--- config.mk ---
export PLATFORM = asap7
export DESIGN_NAME = spi_master_flat
export DESIGN_NICKNAME = d
export VERILOG_FILES = /design/src/rtl/spi_master_pkg.sv /design/src/rtl/spi_master_if.sv /design/src/rtl/spi_master_clk_gen.sv /design/src/rtl/spi_master.sv /design/src/flat_wrapper.sv
export SDC_FILE = /design/constraint.sdc
export NUM_CORES = 1
export LEC_CHECK = 0
export BUFFER_PORTS_ARGS = -buffer_cell BUFx4_ASAP7_75t_R
export CAP_MARGIN = 40
export CORE_UTILIZATION = 40
export CORNER = TC
export CTS_BUF_LIST = BUFx8_ASAP7_75t_R BUFx16f_ASAP7_75t_R
export DETAILED_ROUTE_END_ITERATION = 12
export GPL_TIMING_DRIVEN = 0
export SLEW_MARGIN = 20
export SYNTH_ARGS = -nofsm -noshare
export SYNTH_HDL_FRONTEND = slang
export SYNTH_SLANG_ARGS = --single-unit
--- constraint.sdc ---
# times in ps, capacitances in fF
create_clock -name clk -period 420 [get_ports clk]
set_input_delay 84 -clock clk [delete_from_list [all_inputs] [get_ports clk]]
set_output_delay 84 -clock clk [all_outputs]
set_load 1 [all_outputs]
--- src/rtl/spi_master_pkg.sv ---
// Shared types and defaults for the transmit-only SPI master (mode 0, MSB first).
package spi_master_pkg;

  localparam int DATA_W_DEF      = 8;
  localparam int HALF_PERIOD_DEF = 1;

  typedef enum logic [1:0] {
    IDLE  = 2'd0,
    SHIFT = 2'd1,
    DONE  = 2'd2
  } state_e;

  // Counter width able to hold 0..n-1; never narrower than one bit.
  function automatic int cnt_width(input int n);
    return (n > 1) ? $clog2(n) : 1;
  endfunction

endpackage

--- src/rtl/spi_master_if.sv ---
// Request/data handshake plus the SPI pins of the SPI master.
// The master modport is the SPI master itself; the slave modport is the
// control logic that issues requests and watches the pins.
interface spi_master_if
  import spi_master_pkg::*;
#(
  parameter int DATA_W = DATA_W_DEF
) ();

  logic              req;
  logic [DATA_W-1:0] dat;
  logic              sclk;
  logic              ss;
  logic              sdo;
  logic              snt;

  modport master (
    input  req,
    input  dat,
    output sclk,
    output ss,
    output sdo,
    output snt
  );

  modport slave (
    output req,
    output dat,
    input  sclk,
    input  ss,
    input  sdo,
    input  snt
  );

endinterface

--- src/rtl/spi_master_clk_gen.sv ---
// SPI serial clock generator: counts HALF_PERIOD clk cycles per sclk half-period
// while enabled and flags the cycle on which sclk is about to rise or fall.
// When disabled the counter is parked at zero and sclk is held low, so the
// first half-period of a frame always starts cleanly.
module spi_master_clk_gen
  import spi_master_pkg::*;
#(
  parameter int HALF_PERIOD = HALF_PERIOD_DEF
) (
  input  logic clk,
  input  logic rst_n,
  input  logic en_i,
  output logic sclk_o,
  output logic rise_o,
  output logic fall_o
);

  localparam int              HC_W    = cnt_width(HALF_PERIOD);
  localparam logic [HC_W-1:0] HC_LAST = HC_W'(HALF_PERIOD - 1);

  logic [HC_W-1:0] hcnt_q, hcnt_d;
  logic            sclk_q, sclk_d;
  logic            tick_s;

  // Half-period counting and sclk toggle decision.
  always_comb begin
    tick_s = 1'b0;
    hcnt_d = hcnt_q;
    sclk_d = sclk_q;
    if (en_i) begin
      if (hcnt_q == HC_LAST) begin
        tick_s = 1'b1;
        hcnt_d = {HC_W{1'b0}};
        sclk_d = ~sclk_q;
      end else begin
        hcnt_d = hcnt_q + HC_W'(1'b1);
      end
    end else begin
      hcnt_d = {HC_W{1'b0}};
      sclk_d = 1'b0;
    end
  end

  // Counter and sclk registers.
  always_ff @(posedge clk or negedge rst_n) begin
    if (!rst_n) begin
      hcnt_q <= {HC_W{1'b0}};
      sclk_q <= 1'b0;
    end else begin
      hcnt_q <= hcnt_d;
      sclk_q <= sclk_d;
    end
  end

  assign sclk_o = sclk_q;
  assign rise_o = tick_s & ~sclk_q;
  assign fall_o = tick_s & sclk_q;

endmodule

--- src/rtl/spi_master.sv ---
// Transmit-only SPI master, mode 0, MSB first. A rising edge of req while idle
// latches dat and sends it on sdo under ss low; snt pulses for one cycle when
// the last bit has been clocked out. sdo is the MSB of the shift register, so
// every output pin comes straight from a flop.
module spi_master
  import spi_master_pkg::*;
#(
  parameter int DATA_W      = DATA_W_DEF,
  parameter int HALF_PERIOD = HALF_PERIOD_DEF
) (
  input  logic         clk,
  input  logic         rst_n,
  spi_master_if.master bus
);

  localparam int              BC_W    = cnt_width(DATA_W);
  localparam logic [BC_W-1:0] BC_LAST = BC_W'(DATA_W - 1);

  state_e            state_q, state_d;
  logic              req_q;
  logic [DATA_W-1:0] shreg_q, shreg_d;
  logic [BC_W-1:0]   bcnt_q, bcnt_d;
  logic              ss_q, ss_d;
  logic              snt_q, snt_d;

  logic start_s;
  logic sclk_s;
  logic rise_s;
  logic fall_s;

  assign start_s = bus.req & ~req_q & (state_q == IDLE);

  spi_master_clk_gen #(
    .HALF_PERIOD (HALF_PERIOD)
  ) u_clk_gen (
    .clk    (clk),
    .rst_n  (rst_n),
    .en_i   (state_q == SHIFT),
    .sclk_o (sclk_s),
    .rise_o (rise_s),
    .fall_o (fall_s)
  );

  // Frame sequencing: accept, shift on falling sclk, close the frame.
  always_comb begin
    state_d = state_q;
    shreg_d = shreg_q;
    bcnt_d  = bcnt_q;
    ss_d    = ss_q;
    snt_d   = 1'b0;
    case (state_q)
      IDLE: begin
        if (start_s) begin
          state_d = SHIFT;
          shreg_d = bus.dat;
          bcnt_d  = {BC_W{1'b0}};
          ss_d    = 1'b0;
        end else begin
          ss_d    = 1'b1;
        end
      end
      SHIFT: begin
        if (fall_s) begin
          if (bcnt_q == BC_LAST) begin
            state_d = DONE;
            shreg_d = {DATA_W{1'b0}};
            bcnt_d  = {BC_W{1'b0}};
            ss_d    = 1'b1;
            snt_d   = 1'b1;
          end else begin
            bcnt_d  = bcnt_q + BC_W'(1'b1);
            shreg_d = {shreg_q[DATA_W-2:0], 1'b0};
          end
        end else if (rise_s) begin
          // The slave samples on this edge, so the data bit must not move.
          shreg_d = shreg_q;
        end else begin
          state_d = SHIFT;
        end
      end
      DONE: begin
        state_d = IDLE;
      end
      default: begin
        state_d = IDLE;
        shreg_d = {DATA_W{1'b0}};
        bcnt_d  = {BC_W{1'b0}};
        ss_d    = 1'b1;
      end
    endcase
  end

  // State, request history, shift register and output flops.
  always_ff @(posedge clk or negedge rst_n) begin
    if (!rst_n) begin
      state_q <= IDLE;
      req_q   <= 1'b0;
      shreg_q <= {DATA_W{1'b0}};
      bcnt_q  <= {BC_W{1'b0}};
      ss_q    <= 1'b1;
      snt_q   <= 1'b0;
    end else begin
      state_q <= state_d;
      req_q   <= bus.req;
      shreg_q <= shreg_d;
      bcnt_q  <= bcnt_d;
      ss_q    <= ss_d;
      snt_q   <= snt_d;
    end
  end

  assign bus.sclk = sclk_s;
  assign bus.ss   = ss_q;
  assign bus.sdo  = shreg_q[DATA_W-1];
  assign bus.snt  = snt_q;

endmodule

--- src/flat_wrapper.sv ---
// flat-port wrapper written by rule: the top's interface ports become plain ports
module spi_master_flat import spi_master_pkg::*;
#(
  parameter int DATA_W      = DATA_W_DEF,
  parameter int HALF_PERIOD = HALF_PERIOD_DEF
)
  (clk, rst_n, bus_req, bus_dat, bus_sclk, bus_ss, bus_sdo, bus_snt);
  spi_master_if #(.DATA_W(DATA_W)) bus_i ();
  input  logic clk;
  input  logic rst_n;
  input wire logic [$bits(bus_i.req)-1:0] bus_req;
  input wire logic [$bits(bus_i.dat)-1:0] bus_dat;
  output wire logic [$bits(bus_i.sclk)-1:0] bus_sclk;
  output wire logic [$bits(bus_i.ss)-1:0] bus_ss;
  output wire logic [$bits(bus_i.sdo)-1:0] bus_sdo;
  output wire logic [$bits(bus_i.snt)-1:0] bus_snt;
  assign bus_i.req = bus_req;
  assign bus_i.dat = bus_dat;
  assign bus_sclk = bus_i.sclk;
  assign bus_ss = bus_i.ss;
  assign bus_sdo = bus_i.sdo;
  assign bus_snt = bus_i.snt;
  spi_master #(.DATA_W(DATA_W), .HALF_PERIOD(HALF_PERIOD)) u_core (.clk(clk), .rst_n(rst_n), .bus(bus_i));
endmodule
### Yosys cells after proc, flatten, opt, wreduce, memory -nomap -nowiden

Index checks and enable logic that the tools add are counted.

| cells by class | value |
|---|---|
| $add $sub $neg | 2 |
| equal/unequal tests | 9 |
| multiplexer cells | 26 |
| bitwise gates (word level) | 7 |
| reductions and logical operators | 4 |

Operators by type and width:

| operator | number |
|---|---|
| two-way mux 8 bit | 3 |
| one-hot mux 8 bit (3 select lines) | 1 |
| two-way mux 1 bit | 12 |
| two-way mux 3 bit | 3 |
| one-hot mux 3 bit (3 select lines) | 1 |
| AND reduction 3 bit | 3 |
| two-way mux 2 bit | 4 |
| != test 2 x 1 -> 1 bit (second input constant) | 3 |
| != test 3 bit (second input constant) | 2 |
| AND 1 bit | 4 |
| one-hot mux 2 bit (2 select lines) | 1 |
| adder 3 x 1 -> 3 bit (second input constant) | 1 |
| == test 3 bit (second input constant) | 1 |
| inverter 1 bit | 3 |
| one-hot mux 1 bit (3 select lines) | 1 |
| == test 2 x 1 -> 1 bit (second input constant) | 1 |
| == test 2 bit (second input constant) | 1 |
| zero test 2 bit | 1 |
| != test 2 bit (second input constant) | 1 |
| adder 1 bit (second input constant) | 1 |

| storage, ports and cells | value |
|---|---|
| register bits after elaboration | 18 |
| output and inout bits | 4 |
| logic and storage cells | 56 |

### Depth between registers and ports, before layout

Gate-level depths: netlist of run 1.

| depth | value |
|---|---|
| depth in word-level cells | 6 |
| mapped depth | 6 |
| gate-level depth less buffers | 4 |

### By module

A second synthesis of run 1 with hierarchy kept.

| second synthesis, totals | value |
|---|---|
| cells, all modules | 89 |
| area total of the unflattened synthesis | 13.764 µm² |

Modules (own cells, without submodules):

| module | instances | cells each | area each (µm²) |
|---|---|---|---|
| spi_master | 1 | 84 | 13.020 |
| spi_master_clk_gen | 1 | 5 | 0.744 |

### Least setup slack after synthesis of run 1

OpenSTA, ideal clock, no wires.

| timing path | value |
|---|---|
| path kind | in2reg |
| start point | input bus_req |
| end point | register u_core.shreg_q[1] |
| setup time | 28.6 ps |
| arrival time | 201.0 ps |
| required time | 391.4 ps |
| slack | 190.4 ps |
| stages | 4 |
| buffers on the path | 1 |
| cells stage by stage | AND4x2 -> NOR2x2 -> BUFx12f -> AOI22x1 |

| between the ends | value |
|---|---|
| cells in the longest elaborated chain, start to end | 4 |

RTL lines:

| item | RTL line | text |
|---|---|---|
| start, declared | flat_wrapper.sv:11 | `input wire logic [$bits(bus_i.req)-1:0] bus_req;` |
| AND 1 bit (2 in a row) | spi_master.sv:31 | `assign start_s = bus.req & ~req_q & (state_q == IDLE);` |
| != test 2 x 1 -> 1 bit (no source line) | - |  |
| AND reduction 3 bit (no source line) | - |  |
| end signal, assigned | spi_master.sv:98 | `shreg_q <= {DATA_W{1'b0}};` |
| end signal, assigned | spi_master.sv:105 | `shreg_q <= shreg_d;` |
| end, declared | spi_master.sv:21 | `logic [DATA_W-1:0] shreg_q, shreg_d;` |

No other way between the ends.
A chain may end at the register's enable or synchronous reset.

### Worst setup path in the final report of run 1

| timing path | value |
|---|---|
| start point | register u_core.u_clk_gen.sclk_q (netlist: u_core.u_clk_gen.sclk_o) |
| end point | output bus_sclk |

RTL lines:

| item | RTL line | text |
|---|---|---|
| start, declared | spi_master_clk_gen.sv:22 | `logic sclk_q, sclk_d;` |
| start signal, assigned | spi_master_clk_gen.sv:51 | `sclk_q <= sclk_d;` |
| end, declared | flat_wrapper.sv:13 | `output wire logic [$bits(bus_i.sclk)-1:0] bus_sclk;` |

No word-level cell between the ends.

==> results of run 1 <==
[flip-flops by register name, indices dropped and copies added (netlist names)]
| signal | flops |
|---|---|
| u_core.state_q | 2 |
| u_core.bus.ss | 1 |
| u_core.shreg_q | 8 |
| u_core.u_clk_gen.sclk_o | 1 |
| u_core.req_q | 1 |
| u_core.bcnt_q | 3 |
| u_core.bus.snt | 1 |
[cells in the final DEF, fill, tap and decap left out]
| cell | instances |
|---|---|
| AND2x2 | 2 |
| OR3x1 | 2 |
| BUFx4 | 14 |
| INVx1 | 12 |
| AND4x1 | 2 |
| AND3x1 | 3 |
| NAND2x1 | 1 |
| OR2x2 | 8 |
| NOR2x1 | 2 |
| AND4x2 | 1 |
| OAI21x1 | 1 |
| OR4x1 | 2 |
| BUFx8 | 3 |
| BUFx6f | 1 |
| NOR2x2 | 1 |
| AO22x2 | 1 |
| AOI21x1 | 9 |
| DFFASRHQNx1 | 17 |
| BUFx12f | 1 |
| AOI22x1 | 7 |
| AO21x1 | 4 |
| TIEHIx1 | 17 |
| NOR3x1 | 1 |
[path summary, 6_finish.rpt]
path,start,endpoint,slack [ps],depth (start not counted)
max in group asynchronous,rst_n,u_core.bus.ss,345,1
hold reg to reg,u_core.shreg_q[4],u_core.shreg_q[4],56,1
setup / recovery,u_core.u_clk_gen.sclk_o,bus_sclk,159,2
min in group clk,bus_req,u_core.req_q,50,1
hold / removal,rst_n,u_core.bcnt_q[1],44,1
setup reg to reg,u_core.state_q[0],u_core.shreg_q[2],186,4
[stage by stage]
stage	power, W	area, um2
finish	0.0002601	16.33
global route	0.0002711	16.33
CTS	0.0002622	16.33
detailed placement	0.0002220	15.76
global placement	0.0002212	15.76
floorplan	0.0002002	13.17
[layout make-up]
type | count | area [um2] | area share [%]
plain buffers | 2 | 0.4082 | 2.500
clock buffers | 3 | 0.5249 | 3.214
clock inverters | 1 | 0.04374 | 0.2679
inverters | 11 | 0.4811 | 2.946
multi-input cells | 47 | 5.088 | 31.16
flip-flops and latches | 17 | 6.444 | 39.46
well taps | 40 | 1.166 | 7.143
tie cells | 17 | 0.7436 | 4.554
repair buffers | 14 | 1.429 | 8.750
[power groups by stage]
stage	Clock (W)	Sequential [W]	Combinational, W
floorplan	0	0.0000930	0.000107
finish	0.0000398	0.0000943	0.000126
CTS	0.0000409	0.0000947	0.000127
detailed placement	0	0.0000954	0.000127
global route	0.0000421	0.0000962	0.000133
global placement	0	0.0000953	0.000126
[routing by layer]
metal	routed length [um]	GRT usage, %	part of all wire, %	vias to the layer above
M1	-	-	-	316
M2	84	10.79	42	427
M3	89	8.252	45	40
M4	18	1.782	9.0	9
M5	7	1.965	3.5	0
M6	0	0	0	0
M7	0	0	0	-
[synthesized netlist by cell type]
master        n
AND2x2        2
AND3x1        3
AND4x1        2
AND4x2        1
AO21x1        4
AO22x2        1
AOI21x1       9
AOI22x1       7
BUFx12f       1
BUFx6f        1
DFFASRHQNx1  17
INVx1        11
NAND2x1       1
NOR2x1        2
NOR2x2        1
NOR3x1        1
OAI21x1       1
OR2x2         8
OR3x1         2
OR4x1         2
TIEHIx1       1
[kinds of logic after synthesis]
family | share of synthesized area, %
AOI/OAI and AO/OA | 21.52
and+or+nand+nor | 19.30
other | 0.3509
buffers and inverters | 7.135
DFF | 51.70
==> metrics, run 1 <==
CP max FO 5; I/O pin count 15; Cell Count, Final, Fillers Out 152; internal power 0.0001614 W; vias post-DR 792; RSZ-0062 raised after global routing no; Setup crit start kind flop; pwr/cell area 15,930 nW/um2; clock share of power 15.3%; worst skew pair latency 44 ps; CP peak stage delay 76 ps; H-tree levels 1; setup TNS 0 ps; IO Port Bufs 14; Reg clk slew, reported paths 14 ps; Tcrit/Tclk final 62.11%; Nets 124; worst hold slack 44.38 ps; CP arrival 177 ps; Syn Inst Count 78; sequential share of power 36.3%; clock tree sinks 17; crit-path cells INVx1, BUFx4; Core Util, Final 54.90%; Root Driver BUFx8; share of cells above drive strength 1 28.57%; die area 57.49 um2; first-pass GRT wire length 340 um; dpl ws 157.4 ps; DIE WIDTH 7.582 um; Fin. Hold Viols 0; Routed Antenna Nets 0; Final setup viols 0; worst setup margin 159.1 ps; Final Slew Violations 0; synth unique cells 21; starting density of the core 41.91%; MaxCap Viol Count 0; drt total wl 200 um; Worst path slowest cell DFFASRHQNx1; top cells by area, synth DFFASRHQNx1, AOI21x1, AOI22x1; Worst setup EP type output port; Psw 0.00009876 W; Synth Area per Inst 0.1598 um2; gp weighted congestion 0.4643; total congestion overflow 0; Synth area leader DFFASRHQNx1; fill count 168; largest net degree at the start of global routing 18; DR pass1 iterations 2; Final HPWL DP 147.5 um; crit path kind reg -> out; Global Route Usage Sum 4.608%; Avg WL per Cell 1.316 um; Peak VDD IR 7554 uV; initial drt markers 8; Ant. Diodes 0; Buf/Inv on CP 2; leak pwr 10.90 nW; Vias/cell 5.211; hold crit path type in -> async; Sw Share 37.96%; Area growth syn-to-layout 30.99%; Worst Clk Skew 1.559 ps; post-synthesis sequential area ratio 51.70%; drt drc 0; Max clock buf depth 2; Die Y 7.582 um; CTS tree done; Post-Place Cells 148; Final min period 260.9 ps; Core ar. 29.74 um2; row cnt 20; Slew @ Worst Pin 62.70 ps; required time worst endpoint 336 ps; Syn. warnings 1; vias in the first global route 763; hold bufs inserted after CTS 0; share of the synthesized area in the top cell type 51.70%; post_cts resized 0; status finished, final reports clean; Rel. slew slack 80.41%; CTS Buf Count 3; Logic pwr share 48.4%; Fmax 3833 MHz; post-synthesis register bit count 17; Setup Buffers After CTS 0; post-synthesis cell area 12.47 um2; critical path's top delay family flip-flops
No activity file was read; power rests on OpenSTA's default activity.
==> inputs of run 2 (changes only) <==
clock period = 240 ps   (was 420 ps; I/O delays follow)
==> run 2 against run 1 <==
Critical path depth unchanged. Setup slack got worse by 140 ps. Total power grew 83%. Core utilization increased by 1.4 points.
==> metrics, run 2 (synthesis results as in run 1) <==
vias in the first global route 763; total power 0.0004767 W; Peak VDD IR 13,320 uV; Die Y 7.582 um; MaxCap Viol Count 0; gp weighted congestion 0.4643; total congestion overflow 0; Area growth syn-to-layout 34.27%; Worst Clk Skew 1.682 ps; row cnt 20; Post-Place Cells 148; Setup crit start kind flop; number of flip-flops under the largest register name 8; pwr/cell area 28,480 nW/um2; Final min period 224.9 ps; Fmax 4446 MHz; Final setup viols 0; biggest regs u_core.shreg_q: 8 flops, u_core.bcnt_q: 3 flops, u_core.state_q: 2 flops; IO Port Bufs 14; CP max FO 5; Nets 128; share of cells above drive strength 1 31.03%; Vias/cell 5.154; DRT M2 WL 85 um; Psw 0.0001762 W; register-to-register setup slack 23 ps; Fin. Hold Viols 0; Root Driver BUFx8; crit path kind reg -> out; critical path's top delay family flip-flops; Worst setup EP type output port; CTS tree done; hold bufs inserted after CTS 0; hold crit path type in -> async; R2R depth 4; Crit Reg-Reg Endpoint u_core.shreg_q[3]; drt total wl 200 um; first-pass GRT wire length 340 um; Core Util, Final 56.27%; WL M4 16 um; Slew @ Worst Pin 54.02 ps; Core ar. 29.74 um2; Max clock buf depth 2; Sw Share 36.96%; worst skew pair latency 44 ps; starting density of the core 41.91%; leak pwr 11.47 nW; most frequent cells in the layout DFFASRHQNx1, TIEHIx1, BUFx4, INVx1, AOI21x1; CP arrival 177 ps; largest net degree at the start of global routing 18; Ant. Diodes 0; CTS Buf Count 3; sequential share of power 34.1%; Global Route Usage Sum 4.608%; status finished, final reports clean; setup TNS 0 ps; initial drt markers 6; drt drc 0; Buf/Inv on CP 2; DR pass1 iterations 2; required time worst endpoint 192 ps; internal power 0.0003005 W; DIE WIDTH 7.582 um; Final Slew Violations 0; RSZ-0062 raised after global routing no; R2R Path Start u_core.bcnt_q[0]; Logic pwr share 51.3%; crit-path cells INVx1, BUFx4; Cell Count, Final, Fillers Out 156; I/O pin count 15; Reg clk slew, reported paths 14 ps; Worst path slowest cell DFFASRHQNx1; Tcrit/Tclk final 93.71%; die area 57.49 um2; fill count 169; Rel. slew slack 83.12%; Biggest register u_core.shreg_q; CP peak stage delay 76 ps; clock tree sinks 17; H-tree levels 1; Routed Antenna Nets 0; M3 routed WL 91 um; Final HPWL DP 147.5 um; vias post-DR 804; clock share of power 14.6%; post_cts resized 0; Avg WL per Cell 1.282 um
run 2: cell count changes in the layout (fill, tap and decap cells not counted):
cell	before	now
BUFx6f	1	2
BUFx3	0	3
run 2: how the worst max path moves through the flow:
stage | from | to | slack (ps) | cells after the start
global route | u_core.u_clk_gen.sclk_o | bus_sclk | 9 | 2
CTS | u_core.state_q[0] | u_core.shreg_q[3] | 7 | 4
detailed placement | u_core.state_q[0] | u_core.shreg_q[3] | 3 | 4
global placement | u_core.state_q[0] | u_core.shreg_q[2] | 2 | 4
floorplan | u_core.state_q[1] | u_core.shreg_q[1] | 17 | 5
finish | u_core.u_clk_gen.sclk_o | bus_sclk | 15 | 2
run 2: timing repair:
item | 4_1_cts | 5_1_grt
setup endpoints to repair | 0 | 9
hold endpoints to repair | 0 | 0
setup buffers | 0 | 4
run 2: final cells by class:
cell class	count	area [um2]	area share, %
flip-flops and latches	17	6.444	38.50
inverters	11	0.4811	2.875
multi-input cells	47	5.088	30.40
clock inverters	1	0.04374	0.2613
repair buffers	18	1.837	10.98
well taps	40	1.166	6.969
plain buffers	2	0.4082	2.439
tie cells	17	0.7436	4.443
clock buffers	3	0.5249	3.136
run 2: metrics by stage:
stage               area, um2  worst slack (ps)  hold WS, ps
detailed placement      15.76             2.814        56.59
finish                  16.74             15.10        8.629
CTS                     16.33             6.530        9.139
global route            16.74             8.922        8.999
global placement        15.76             2.256        56.09
floorplan               13.17             16.62        21.33
run 2: worst register-to-register path: stages, from the launching register on:
cell and delay, ps:
DFFASRHQNx1 75, NOR3x1 26, OR3x1 48, OR2x2 34
AOI22x1 15
run 2: per-layer routing:
layer | global-route usage, % | up-vias | share of wire [%]
M5 | 1.965 | 0 | 3.5
M2 | 10.79 | 438 | 43
M4 | 1.782 | 7 | 8.0
M1 | - | 324 | -
M3 | 8.252 | 35 | 46
M6 | 0 | 0 | 0
M7 | 0 | - | 0
run 2: power groups by stage:
stage	clock network, W	logic (W)	registers [W]
final	0.0000695	0.000245	0.000163
after floorplan	0	0.000187	0.000163
after global placement	0	0.000220	0.000167
after detailed placement	0	0.000222	0.000167
after global routing	0.0000737	0.000257	0.000166
after CTS	0.0000716	0.000222	0.000166
==> inputs of run 3 (changes only) <==
CORE_MARGIN = 3   (was unset)
CTS_CLUSTER_SIZE = 40   (was unset)
PLACE_DENSITY = 0.65   (was unset)
==> run 3 against run 2 <==
Routed wire length increased by 14%. Sequential share of layout area increased by 0.75 points. Non-clock buffer count decreased by 3. Clock-buffer cell count unchanged. Register-to-register slack improved by 2 ps.
==> metrics, run 3 (synthesis results as in run 1) <==
status finished, final reports clean; Setup Buffers After CTS 0; worst skew pair latency 45 ps; CP arrival 179 ps; first-pass GRT wire length 380 um; Fmax 4407 MHz; die area 134.1 um2; Ant. Diodes 0; Fin. Hold Viols 0; IO Port Bufs 14; starting density of the core 44.12%; post_cts resized 0; H-tree levels 1; Core ar. 28.26 um2; Reg clk slew, reported paths 15 ps; crit path kind reg -> out; Max clock buf depth 2; Routed Antenna Nets 0; required time worst endpoint 192 ps; WL M4 21 um; Vias/cell 5.232; MaxCap Viol Count 0; worst setup margin 13.10 ps; Avg WL per Cell 1.510 um; hold bufs inserted after CTS 0; leak pwr 11.12 nW; Reg area 6.444 um2; Slew @ Worst Pin 55.23 ps; initial drt markers 18; fill count 157; vias post-DR 790; CP max FO 5; total power 0.0004650 W; CTS tree done; I/O pin count 15; Area growth syn-to-layout 31.70%; Biggest register u_core.shreg_q; total congestion overflow 0; Die Y 11.58 um; Global Route Usage Sum 2.195%; DIE WIDTH 11.58 um; biggest regs u_core.shreg_q: 8 flops, u_core.bcnt_q: 3 flops, u_core.state_q: 2 flops; most frequent cells in the layout DFFASRHQNx1, TIEHIx1, BUFx4, INVx1, AOI21x1; multi-input logic area 5.088 um2; number of flip-flops under the largest register name 8; drt drc 0; drt total wl 228 um; Final min period 226.9 ps; Nets 125; Final HPWL DP 179.1 um; row cnt 19; Tcrit/Tclk final 94.54%; Root Driver BUFx8; RSZ-0062 raised after global routing no; DR pass1 iterations 2; CTS Buf Count 3; Worst Clk Skew 1.971 ps; pwr/cell area 28,320 nW/um2; Setup crit start kind flop; share of cells above drive strength 1 29.20%; largest net degree at the start of global routing 18; dpl ws 3.045 ps; Final setup viols 0; M3 routed WL 94 um; hold crit path type in -> async; clock tree sinks 17; DRT M2 WL 98 um; vias in the first global route 766; Peak VDD IR 12,500 uV; Final Slew Violations 0; Rel. slew slack 82.74%; gp weighted congestion 0.4526; setup TNS 0 ps; Worst setup EP type output port
run 3: changes by cell type in the layout (fill, tap and decap cells not counted), sizes merged:
| cell | delta |
|---|---|
| BUF | -3 |
run 3: worst paths after layout:
path                                          end  slack, ps                     from  cells after the start
worst min register to register  u_core.shreg_q[1]         56        u_core.shreg_q[1]                      1
min in group clk                     u_core.req_q         12                  bus_req                      1
max in group asynchronous           u_core.bus.ss        202                    rst_n                      1
worst max-delay path                     bus_sclk         13  u_core.u_clk_gen.sclk_o                      2
worst min-delay path               u_core.bus.snt          8                    rst_n                      1
worst max register to register  u_core.shreg_q[2]         25         u_core.bcnt_q[0]                      4
run 3: worst max-delay path, cell delays in order (launching register included):
cell	delay (ps)
DFFASRHQNx1	77
INVx1	26
BUFx4	31
run 3: power breakdown:
group | internal [W] | total [W] | switching, W | leakage [nW]
clock | 0.0000432 | 0.0000708 | 0.0000276 | 0.742
sequential | 0.000130 | 0.000165 | 0.0000346 | 2.99
combinational | 0.000116 | 0.000229 | 0.000113 | 7.39
run 3: cell type report:
| type | instances | share of cell area (%) |
|---|---|---|
| inverter | 11 | 2.931 |
| buffer | 2 | 2.487 |
| clock inverter | 1 | 0.2664 |
| timing repair buffer | 15 | 9.591 |
| tie | 17 | 4.529 |
| clock buffer | 3 | 3.197 |
| multi-input combinational | 47 | 30.99 |
| tap | 38 | 6.750 |
| sequential | 17 | 39.25 |
run 3: stage by stage:
| step | instance area (um2) | hold slack, ps | cells | util, % |
|---|---|---|---|---|
| 3_3_place_gp | 15.70 | 55.89 | 146 | 55.57 |
| 2_1_floorplan | 13.17 | 21.33 | 94 | - |
| 4_1_cts | 16.27 | 9.490 | 150 | 57.59 |
| 5_1_grt | 16.42 | 9.186 | 151 | 58.10 |
| 3_5_place_dp | 15.70 | 56.48 | 146 | 55.57 |
| 6_report | 16.42 | 7.651 | 151 | 58.10 |
run 3: layer usage:
layer / vias up / track usage (%) / share of wire, %
M3: 27 / 3.420 / 41
M6: 0 / 0 / 0
M7: - / 0 / 0
M5: 0 / 1.008 / 6.1
M2: 437 / 5.109 / 43
M1: 318 / - / -
M4: 8 / 1.353 / 9.2
